File: src/rtl/timer_count_compare_pkg.sv
// Shared timer definitions: counter geometry, reset values, prescaler width and
// the half-word write helper used by both the counter and compare registers.
package timer_count_compare_pkg;

  localparam int CNT_W     = 64;
  localparam int HALF_W    = 32;
  localparam int TMR_DIV_W = 4;

  typedef logic [CNT_W-1:0] cnt_t;

  localparam cnt_t CMP_RST_VAL = 64'hFFFF_FFFF_FFFF_FFFF;
  localparam cnt_t CNT_RST_VAL = 64'h0;

  // Replace the addressed half(s) with d; an untouched half keeps its value.
  function automatic cnt_t write_half(input cnt_t cur, input logic wr_lo,
                                      input logic wr_hi,
                                      input logic [HALF_W-1:0] d);
    cnt_t r;
    r = cur;
    if (wr_lo) r[HALF_W-1:0] = d;
    if (wr_hi) r[CNT_W-1:HALF_W] = d;
    return r;
  endfunction

endpackage

File: src/rtl/timer_count_compare_if.sv
// Register-bank side of the timer: half-word write strobes plus full readback.
interface timer_count_compare_if;
  import timer_count_compare_pkg::*;

  // Strobe semantics: each *_wr_* is a single-cycle write enable with no
  // ready/ack; the write is always taken on the rising edge it is high for.
  logic              cnt_wr_lo;
  logic              cnt_wr_hi;
  logic              cmp_wr_lo;
  logic              cmp_wr_hi;
  logic [HALF_W-1:0] wdata;
  cnt_t              cnt;
  cnt_t              cmp;

  modport master (
    output cnt_wr_lo, cnt_wr_hi, cmp_wr_lo, cmp_wr_hi, wdata,
    input  cnt, cmp
  );

  modport slave (
    input  cnt_wr_lo, cnt_wr_hi, cmp_wr_lo, cmp_wr_hi, wdata,
    output cnt, cmp
  );

endinterface

File: src/rtl/timer_prescaler.sv
// Prescaler: divides the system clock by div_val+1 and emits a one-cycle tick
// whenever counting is allowed; restarts from zero on any disturbance.
module timer_prescaler
  import timer_count_compare_pkg::*;
#(
  parameter int DIV_W = TMR_DIV_W
) (
  input  logic             sys_clk,
  input  logic             sys_rst,
  input  logic             timer_en,
  input  logic             div_en,
  input  logic [DIV_W-1:0] div_val,
  input  logic             halt_req,
  output logic             tick
);

  logic [DIV_W-1:0] div_cnt_q, div_cnt_d;
  logic [DIV_W-1:0] shadow_q, shadow_d;
  logic             run_ok;
  logic             val_chg;

  always_comb begin
    run_ok    = timer_en & ~halt_req;
    val_chg   = (div_val != shadow_q);
    // A divisor change suppresses the tick so the new ratio starts cleanly.
    tick      = run_ok & (~div_en | (~val_chg & (div_cnt_q == div_val)));
    shadow_d  = div_val;
    div_cnt_d = div_cnt_q + DIV_W'(1);
    if (!run_ok || !div_en || val_chg || tick) begin
      div_cnt_d = '0;
    end
  end

  always_ff @(posedge sys_clk or posedge sys_rst) begin
    if (sys_rst) begin
      div_cnt_q <= '0;
      shadow_q  <= '0;
    end else begin
      div_cnt_q <= div_cnt_d;
      shadow_q  <= shadow_d;
    end
  end

endmodule

File: src/rtl/timer_count_compare.sv
// Timer count/compare stage: 64-bit free-running counter, 64-bit compare
// register and the registered match level consumed by the interrupt stage.
module timer_count_compare
  import timer_count_compare_pkg::*;
#(
  parameter int   DIV_W   = TMR_DIV_W,
  parameter cnt_t CMP_RST = CMP_RST_VAL,
  parameter cnt_t CNT_RST = CNT_RST_VAL
) (
  input  logic                  sys_clk,
  input  logic                  sys_rst,
  input  logic                  timer_en,
  input  logic                  div_en,
  input  logic [DIV_W-1:0]      div_val,
  input  logic                  halt_req,
  timer_count_compare_if.slave  bus,
  output logic                  match,
  output logic                  halt_ack
);

  logic tick;
  cnt_t cnt_q, cnt_d;
  cnt_t cmp_q, cmp_d;
  logic match_q, match_d;
  logic halt_ack_q, halt_ack_d;

  timer_prescaler #(
    .DIV_W (DIV_W)
  ) u_prescaler (
    .sys_clk  (sys_clk),
    .sys_rst  (sys_rst),
    .timer_en (timer_en),
    .div_en   (div_en),
    .div_val  (div_val),
    .halt_req (halt_req),
    .tick     (tick)
  );

  always_comb begin
    cnt_d = cnt_q;
    // A write wins over the tick; the unwritten half neither increments nor
    // receives a carry.
    if (bus.cnt_wr_lo || bus.cnt_wr_hi) begin
      cnt_d = write_half(cnt_q, bus.cnt_wr_lo, bus.cnt_wr_hi, bus.wdata);
    end else if (tick) begin
      cnt_d = cnt_q + cnt_t'(1);
    end
    cmp_d      = write_half(cmp_q, bus.cmp_wr_lo, bus.cmp_wr_hi, bus.wdata);
    match_d    = (cnt_q == cmp_q);
    halt_ack_d = halt_req;
  end

  always_ff @(posedge sys_clk or posedge sys_rst) begin
    if (sys_rst) begin
      cnt_q      <= CNT_RST;
      cmp_q      <= CMP_RST;
      match_q    <= 1'b0;
      halt_ack_q <= 1'b0;
    end else begin
      cnt_q      <= cnt_d;
      cmp_q      <= cmp_d;
      match_q    <= match_d;
      halt_ack_q <= halt_ack_d;
    end
  end

  assign bus.cnt  = cnt_q;
  assign bus.cmp  = cmp_q;
  assign match    = match_q;
  assign halt_ack = halt_ack_q;

endmodule

File: src/flat_wrapper.sv
// flat-port wrapper written by rule: the top's interface ports become plain ports
module timer_count_compare_flat import timer_count_compare_pkg::*;
#(
  parameter int   DIV_W   = TMR_DIV_W,
  parameter cnt_t CMP_RST = CMP_RST_VAL,
  parameter cnt_t CNT_RST = CNT_RST_VAL
)
  (sys_clk, sys_rst, timer_en, div_en, div_val, halt_req, match, halt_ack, bus_cnt_wr_lo, bus_cnt_wr_hi, bus_cmp_wr_lo, bus_cmp_wr_hi, bus_wdata, bus_cnt, bus_cmp);
  timer_count_compare_if bus_i ();
  input  logic sys_clk;
  input  logic sys_rst;
  input  logic timer_en;
  input  logic div_en;
  input  logic [DIV_W-1:0] div_val;
  input  logic halt_req;
  output logic match;
  output logic halt_ack;
  input wire logic [$bits(bus_i.cnt_wr_lo)-1:0] bus_cnt_wr_lo;
  input wire logic [$bits(bus_i.cnt_wr_hi)-1:0] bus_cnt_wr_hi;
  input wire logic [$bits(bus_i.cmp_wr_lo)-1:0] bus_cmp_wr_lo;
  input wire logic [$bits(bus_i.cmp_wr_hi)-1:0] bus_cmp_wr_hi;
  input wire logic [$bits(bus_i.wdata)-1:0] bus_wdata;
  output wire logic [$bits(bus_i.cnt)-1:0] bus_cnt;
  output wire logic [$bits(bus_i.cmp)-1:0] bus_cmp;
  assign bus_i.cnt_wr_lo = bus_cnt_wr_lo;
  assign bus_i.cnt_wr_hi = bus_cnt_wr_hi;
  assign bus_i.cmp_wr_lo = bus_cmp_wr_lo;
  assign bus_i.cmp_wr_hi = bus_cmp_wr_hi;
  assign bus_i.wdata = bus_wdata;
  assign bus_cnt = bus_i.cnt;
  assign bus_cmp = bus_i.cmp;
  timer_count_compare #(.DIV_W(DIV_W), .CMP_RST(CMP_RST), .CNT_RST(CNT_RST)) u_core (.sys_clk(sys_clk), .sys_rst(sys_rst), .timer_en(timer_en), .div_en(div_en), .div_val(div_val), .halt_req(halt_req), .bus(bus_i), .match(match), .halt_ack(halt_ack));
endmodule
File: config.mk
export PLATFORM = asap7
export DESIGN_NAME = timer_count_compare_flat
export DESIGN_NICKNAME = d
export VERILOG_FILES = /design/src/rtl/timer_count_compare_pkg.sv /design/src/rtl/timer_count_compare_if.sv /design/src/rtl/timer_prescaler.sv /design/src/rtl/timer_count_compare.sv /design/src/flat_wrapper.sv
export SDC_FILE = /design/constraint.sdc
export NUM_CORES = 1
export LEC_CHECK = 0
export ABC_AREA = 1
export BUFFER_PORTS_ARGS = -buffer_cell BUFx3_ASAP7_75t_R
export CORE_MARGIN = 1
export CORE_UTILIZATION = 25
export CORNER = BC
export CTS_CLUSTER_SIZE = 28
export DETAILED_ROUTE_END_ITERATION = 16
export SLEW_MARGIN = 5
export SYNTH_ARGS = -nofsm -noshare
export SYNTH_HDL_FRONTEND = slang
export SYNTH_HIERARCHICAL = 1
export SYNTH_MINIMUM_KEEP_SIZE = 0
export SYNTH_SLANG_ARGS = --single-unit
File: constraint.sdc
# times in ps, capacitances in fF
create_clock -name sys_clk -period 660 [get_ports sys_clk]
set_clock_uncertainty 20 [all_clocks]
set_input_delay 198 -clock sys_clk [delete_from_list [all_inputs] [get_ports sys_clk]]
set_output_delay 198 -clock sys_clk [all_outputs]
set_load 1 [all_outputs]
==> impl_metrics.toml, run 1 <==
[clock_network]
cts_max_level = 4
cts_buffers = 17
insertion_delay_ps = 62
cts_hold_buf = 0
cts.sinks = 138
clockRootBuffer = "BUFx8"
cts_setup_buffers = 0
clockBufferDepth = 2
cts.clk_slew.worst_paths_ps = 10
cts_tree = "done"
ctsResizeCount = 0

[setup_path]
critPathSlowestCell = "AO21x2"
cp-startpoint = "div_val[2]"
r2r-start = "u_core/u_prescaler/div_cnt_q[0]"
rrSetupSlack_ps = 306
cp.arrival_ps = 464
crit_path_end_kind = "flip-flop"
crit_type = "primary input to flip-flop"
path_cells = "BUFx3 -> XNOR2x1 -> NOR2x2 -> NAND2x2 -> OAI21x1 -> AND2x4 -> AO21x2 -> BUFx3 -> AND2x2 -> AOI21x1"
required_ps = 681
cp_common_cell = "BUFx3"
cpPeakStageDelay_ps = 69
rr_worst_depth = 9
cp-start-kind = "primary input"
critPathMaxFanout = 54
reg2reg_to = "u_core/bus.cnt[61]"
endpoint = "u_core/bus.cnt[61]"

[power]
p_switching_mw = 0.381
seqPwrFrac_pct = 32.1
total_power_mw = 1.11
p_leak_nw = 92.0
cellPowerDensity_mw_per_mm2 = 6130
intPower_mw = 0.725
p_clk_share_pct = 39.0
power_frac_comb_pct = 28.9
swShare_pct = 34.4
ir_worst_vdd_uv = 2040

[layout]
fillCellCount = 2848
layout_commonest_cell = "NOR2x1"
fin_nets = 1541
syn2layout_area_growth_pct = 20.4
final_cell_mix = "NOR2x1, BUFx3, INVx1"
antenna_cells = 0
register_area_sq_um = 52.3
drive_above_1_share_pct = 25.7
multi_input_area_sq_um = 85.6

[global_route]
grt_pass1_wl_microns = 6170
grt_use_total_pct = 7.27
grt_pass1_vias = 10400
grt_max_degree = 65
grt_overflow_total = 0

[sta]
slew_viol_final = 0
relSlewSlack_pct = 38.1
rsz0062_at_grt = "false"
fmax_ghz = 2.26
worst_pin_slew_ps = 198
period_share_pct = 67.2
final-setup-viol-count = 0
period_needed_ps = 443
setup_tns_ps = 0
finalHoldViolations = 0
fin_hold_ws_ps = 29.6

[die]
row_count = 90
start_util_pct = 25.2
fp.dieH_microns = 26.5
coreArea_sq_um = 593
die_x_microns = 26.5
die_area_sq_um = 701
ios = 175

[logic_synthesis]
synthArstFlopShare_pct = 100
synth.distinct_cells = 33
yosysWarnings = 34
yosysTopAreaCell = "DFFASRHQNx1"
ys_ff_latch = 138
avgSynthCellArea_sq_um = 0.124
yosys.area.top_type_share_pct = 35.0
netlist_instances = 1208
ys_seq_area_share_pct = 35.0
synth_ff_type = "DFFASRHQNx1"
syn_area_sq_um = 150
synthTopCellsByArea = "DFFASRHQNx1, NOR2x1, NAND2x1"

[routing]
drc = 0
num_vias = 10900
ant_nets = 0
wl_microns = 4190
vias_per_cell = 6.46
drtIter0Drc = 168
wl_per_cell_microns = 2.48
drtPass1Iterations = 4

[place]
dp_hpwl_microns = 3370
io_buffer_count = 174
routabilityCongestion = 0.586

[run_status]
outcome = "finished clean"

[min_path]
hp-class = "flip-flop to flip-flop"

[run]
cap_violations = 0
[Yosys cell counts (all sizes together) (6+ instances only)]
cell       number
AND4           19
BUF            50
OR2             6
OA21           52
DFFASRHQN     138
AND3           10
OAI21          11
XOR2            9
AND2           15
AO21           90
AOI21          73
NOR2          267
INV           180
NAND2         182
XNOR2          73
[worst max-delay path, delay by kind of cell]
kind	cells	cell delay, ps
buffers and inverters	2	60
and+or+nand+nor	4	70
AOI/OAI and AO/OA	3	97
xor gates and xnor gates	1	18
[state kept, by name (all words and copies together), names as in the netlist]
register and cells:
u_core/bus.cmp 64, u_core/bus.cnt 64, u_core/u_prescaler/div_cnt_q 4, u_core/u_prescaler/shadow_q 4, u_core/halt_ack 1, u_core/match 1
[power by group through the flow]
stage	sequential [mW]	clock, mW	combinational, mW
finish	0.355	0.431	0.320
global route	0.358	0.447	0.337
CTS	0.356	0.434	0.324
detailed placement	0.360	0	0.322
global placement	0.360	0	0.321
floorplan	0.346	0	0.240
[area by class of cell]
cell class,count,share of cell area (%)
Sequential cell,138,29.0
Clock buffer,20,3.27
Inverter,180,4.40
Timing Repair Buffer,183,8.92
Tie cell,138,3.35
Multi-Input combinational cell,838,47.5
Clock inverter,12,0.599
Tap cell,180,2.91
[cells by family after synthesis]
logic type | count (synthesis) | synth area share [%]
AOI/OAI and AO/OA | 243 | 17.0
buffers and inverters | 230 | 7.81
and+or+nand+nor | 513 | 31.3
xor gates and xnor gates | 82 | 8.87
other | 2 | 0.0585
DFF | 138 | 35.0
[per-stage QoR]
stage | worst slack, ps | std cells | cell area (sq um) | util, %
floorplan | 31.4 | 1344 | 156 | -
global placement | 169 | 1657 | 173 | 29.2
detailed placement | 166 | 1657 | 173 | 29.2
CTS | 226 | 1689 | 180 | 30.4
global route | 216 | 1689 | 180 | 30.4
finish | 217 | 1689 | 180 | 30.4
[worst min-delay path by stage]
stage	from	endpoint	slack (ps)	cells past startpoint
2_1_floorplan	u_core/bus.cnt[30]	u_core/bus.cnt[30]	25	1
3_3_place_gp	u_core/bus.cnt[10]	u_core/bus.cnt[10]	30	1
3_5_place_dp	u_core/bus.cnt[30]	u_core/bus.cnt[30]	30	1
4_1_cts	u_core/bus.cnt[30]	u_core/bus.cnt[30]	30	1
5_1_grt	u_core/bus.cnt[30]	u_core/bus.cnt[30]	32	1
6_report	u_core/bus.cnt[30]	u_core/bus.cnt[30]	30	1
[routing by layer]
layer	global-route usage, %	routed length, microns
M7	0	0
M2	16.2	1670
M6	0	0
M4	2.95	375
M5	1.34	86
M3	14.8	2060
No activity file was read; power rests on OpenSTA's default activity.
==> run 2, diff against run 1 <==
clock period = 392 ps   (was 660 ps; I/O delays follow)
==> run 2 against run 1 <==
- flip-flop and latch count is the same
- wire length is 0.33% lower
- combinational power increased by 68%
- critical endpoint is now u_core/bus.cnt[29]
==> impl_metrics.toml, run 2 (synthesis results as in run 1) <==
[power]
p_clk_share_pct = 39.9
cellPowerDensity_mw_per_mm2 = 10400
seqPwrFrac_pct = 31.5
ir_worst_vdd_uv = 4220
p_switching_mw = 0.626
swShare_pct = 33.1
intPower_mw = 1.26
power_frac_comb_pct = 28.5
p_leak_nw = 93.4

[global_route]
grt_use_total_pct = 7.23
grt_pass1_vias = 10300
grt_pass1_wl_microns = 6160
grt_overflow_total = 0
grt_max_degree = 75

[die]
row_count = 90
coreArea_sq_um = 593
die_x_microns = 26.5
fp.dieH_microns = 26.5
start_util_pct = 25.2
ios = 175
die_area_sq_um = 701

[sta]
finalHoldViolations = 0
rsz0062_at_grt = "false"
final-setup-viol-count = 0
period_share_pct = 83.8
period_needed_ps = 329
relSlewSlack_pct = 51.0
worst_pin_slew_ps = 157
fmax_ghz = 3.04
setup_tns_ps = 0
fin_hold_ws_ps = 28.2
slew_viol_final = 0
setup_ws_ps = 63.5

[routing]
drc = 0
wl_per_cell_microns = 2.46
top_layer_used = "M5"
num_vias = 10900
wl_m3_microns = 2010
wl_microns = 4180
ant_nets = 0
drtPass1Iterations = 4
drtIter0Drc = 158
wl_m2_microns = 1680
vias_per_cell = 6.45
route.m4.wl_microns = 368

[setup_path]
crit_path_end_kind = "flip-flop"
crit_type = "primary input to flip-flop"
cp-start-kind = "primary input"
cp-startpoint = "div_val[2]"
r2r-start = "u_core/u_prescaler/div_cnt_q[0]"
critPathMaxFanout = 41
cp.arrival_ps = 350
required_ps = 413

[layout]
drive_above_1_share_pct = 26.1
final_cell_mix = "NOR2x1, BUFx3, INVx1"
syn2layout_area_growth_pct = 21.3
layout_commonest_cell = "NOR2x1"
antenna_cells = 0
final_cells = 1697
fin_nets = 1549
fillCellCount = 2851

[place]
dp_hpwl_microns = 3410
place_inst = 1665
routabilityCongestion = 0.597
io_buffer_count = 174
pre_cts_ws_ps = 11.9

[clock_network]
cts.clk_slew.worst_paths_ps = 10
cts.sinks = 138
cts_buffers = 17
insertion_delay_ps = 63
cts_tree = "done"
cts_hold_buf = 0
clockRootBuffer = "BUFx8"
cts_max_level = 4
clockBufferDepth = 2
ctsResizeCount = 0
cts_setup_buffers = 0

[run]
cap_violations = 0

[min_path]
hold_start = "u_core/bus.cnt[30]"
hp-class = "flip-flop to flip-flop"

[run_status]
outcome = "finished clean"
-- run 2: cell types whose count changed in the layout (fill, tap and decap cells not counted) --
| cell | delta |
|---|---|
| BUFx6f | +6 |
| BUFx3 | +2 |
| INVx4 | -1 |
| BUFx2 | +2 |
| BUFx8 | +1 |
| INVx3 | -2 |
| BUFx12 | +2 |
| INVx5 | -2 |
-- run 2: power groups by stage --
stage	clock, mW	combinational, mW	sequential (mW)
floorplan	0	0.405	0.580
global placement	0	0.540	0.605
detailed placement	0	0.543	0.606
CTS	0.762	0.545	0.598
global route	0.780	0.568	0.603
finish	0.755	0.539	0.596
-- run 2: final timing paths --
kind,to,slack (ps),cells after the start
min in group asynchronous,u_core/u_prescaler/shadow_q[3],45,2
setup / recovery,u_core/bus.cnt[29],63,10
setup reg to reg,u_core/bus.cnt[29],71,9
hold / removal,u_core/bus.cnt[30],28,1
max in group asynchronous,u_core/bus.cmp[58],197,3
hold reg to reg,u_core/bus.cnt[30],28,1
-- run 2: critical path: stages --
cell and delay (ps):
BUFx3 13, XNOR2x1 18, NOR2x2 14, NAND2x2 11, OAI21x1 20, AND2x4 23, AO21x1 16, BUFx3 33
OA21x2 34, OAI22x1 11
-- run 2: area by class of cell --
cell class / instances / area [sq um] / share of cell area (%)
Clock buffer: 25 / 6.68 / 3.68
Clock inverter: 7 / 0.642 / 0.353
Tap cell: 180 / 5.25 / 2.89
Tie cell: 138 / 6.04 / 3.32
Sequential cell: 138 / 52.3 / 28.8
Multi-Input combinational cell: 838 / 85.6 / 47.2
Timing Repair Buffer: 191 / 17.1 / 9.43
Inverter: 180 / 7.93 / 4.37
-- run 2: through the flow --
step           power (mW)  utilization [%]  cell area [sq um]
6_report             1.89             30.6                182
5_1_grt              1.95             30.6                182
4_1_cts              1.90             30.6                182
3_5_place_dp         1.15             29.4                174
3_3_place_gp         1.15             29.4                174
2_1_floorplan       0.985                -                156
-- run 2: layer usage --
layer | up-vias | GRT usage, %
M7 | - | 0
M1 | 4167 | -
M6 | 0 | 0
M3 | 566 | 14.4
M5 | 0 | 1.58
M4 | 116 | 2.86
M2 | 6096 | 16.4
==> run 3, diff against run 2 <==
clock period = 320 ps   (was 392 ps; I/O delays follow)
==> run 3 against run 2 <==
- global-route usage grew 0.083 points
- critical endpoint is now bus_cnt[16]
- cell count grew 0.47%
- clock power rose by 24%
- wire length increased by 1.2%
==> impl_metrics.toml, run 3 (synthesis results as in run 1) <==
[clock_network]
cts_buffers = 17
cts_max_level = 4
cts.sinks = 138
clockBufferDepth = 2
clockRootBuffer = "BUFx8"
cts_hold_buf = 0
cts_setup_buffers = 0
ctsResizeCount = 0
insertion_delay_ps = 65
cts_tree = "done"
cts.clk_slew.worst_paths_ps = 10

[sta]
slew_viol_final = 0
period_share_pct = 88.2
period_needed_ps = 282
finalHoldViolations = 0
fin_hold_ws_ps = 14.7
relSlewSlack_pct = 53.6
rsz0062_at_grt = "false"
setup_ws_ps = 37.8
setup_tns_ps = 0
worst_pin_slew_ps = 149
final-setup-viol-count = 0
fmax_ghz = 3.54

[run]
cap_violations = 0

[global_route]
grt_overflow_total = 0
grt_pass1_wl_microns = 6210
grt_use_m3_pct = 14.8
grt_pass1_vias = 10300
grt_use_total_pct = 7.31
grt_max_degree = 54
grt_util_m2_pct = 16.6
grt.m4_usage_pct = 2.83
busiest_layer = "M2"

[power]
cellPowerDensity_mw_per_mm2 = 12800
p_clk_share_pct = 40.2
p_switching_mw = 0.769
seqPwrFrac_pct = 31.3
intPower_mw = 1.57
p_leak_nw = 94.7
power_frac_comb_pct = 28.5
ir_worst_vdd_uv = 4120
swShare_pct = 32.9

[min_path]
hp-class = "primary input to flip-flop"
hold_start = "halt_req"
holdPathStages = 1

[routing]
drc = 0
ant_nets = 0
drtPass1Iterations = 4
wl_per_cell_microns = 2.48
vias_per_cell = 6.46
wl_microns = 4230
drtIter0Drc = 132
num_vias = 11000

[place]
dp_hpwl_microns = 3470
pre_cts_ws_ps = 2.67
dpl-instance-area_sq_um = 176
io_buffer_count = 174
place_inst = 1673
routabilityCongestion = 0.589

[layout]
syn2layout_area_growth_pct = 22.3
antenna_cells = 0
fillCellCount = 2841
fin_nets = 1557
finalInstanceArea_sq_um = 183
drive_above_1_share_pct = 26.5
final_cells = 1705
final_cell_mix = "NOR2x1, BUFx3, INVx1"
layout_commonest_cell = "NOR2x1"

[die]
die_area_sq_um = 701
fp.dieH_microns = 26.5
coreArea_sq_um = 593
ios = 175
row_count = 90
start_util_pct = 25.2
die_x_microns = 26.5

[setup_path]
worst-path-stages = 2
crit_path_end_kind = "primary output"
cp.arrival_ps = 166
critPathSlowestCell = "DFFASRHQNx1"
cpPeakStageDelay_ps = 67
path_cells = "INVx1 -> BUFx3"
crit_family = "flip-flops"
cp-start-kind = "flip-flop"
crit_type = "flip-flop to primary output"
cp_num_buf_inv = 2
required_ps = 204
critPathMaxFanout = 6
r2r-start = "u_core/u_prescaler/div_cnt_q[0]"
cp-startpoint = "u_core/bus.cnt[16]"
rr_worst_depth = 11

[run_status]
outcome = "finished clean"
[run 3: layer usage]
layer / routed length [microns] / vias up
M1: - / 4180
M2: 1690 / 6112
M3: 2070 / 591
M4: 371 / 128
M5: 93 / 0
M6: 0 / 0
M7: 0 / -
[run 3: worst paths after layout]
check,endpoint,slack [ps]
min in group asynchronous,u_core/u_prescaler/shadow_q[0],26
max,bus_cnt[16],38
max in group asynchronous,u_core/bus.cnt[44],153
min,u_core/halt_ack,15
min reg2reg,u_core/bus.cnt[30],29
max reg2reg,u_core/bus.cnt[16],46
[run 3: through the flow]
stage | utilization, % | power (mW)
detailed placement | 29.6 | 1.41
global placement | 29.6 | 1.41
CTS | 30.9 | 2.35
finish | 30.9 | 2.34
floorplan | - | 1.21
global route | 30.9 | 2.41
[run 3: power groups by stage]
stage / Sequential (mW) / Combinational (mW) / Clock, mW
after floorplan: 0.710 / 0.496 / 0
after global placement: 0.742 / 0.667 / 0
after detailed placement: 0.743 / 0.671 / 0
after CTS: 0.733 / 0.673 / 0.946
after global routing: 0.739 / 0.702 / 0.970
final: 0.732 / 0.666 / 0.939
[run 3: cell type report]
class	count	area, sq um	share of cell area [%]
Clock inverter	7	0.612	0.335
Tap cell	180	5.25	2.87
Inverter	180	7.93	4.33
Sequential cell	138	52.3	28.6
Clock buffer	25	6.84	3.74
Multi-Input combinational cell	838	85.6	46.8
Tie cell	138	6.04	3.30
Timing Repair Buffer	199	18.4	10.1
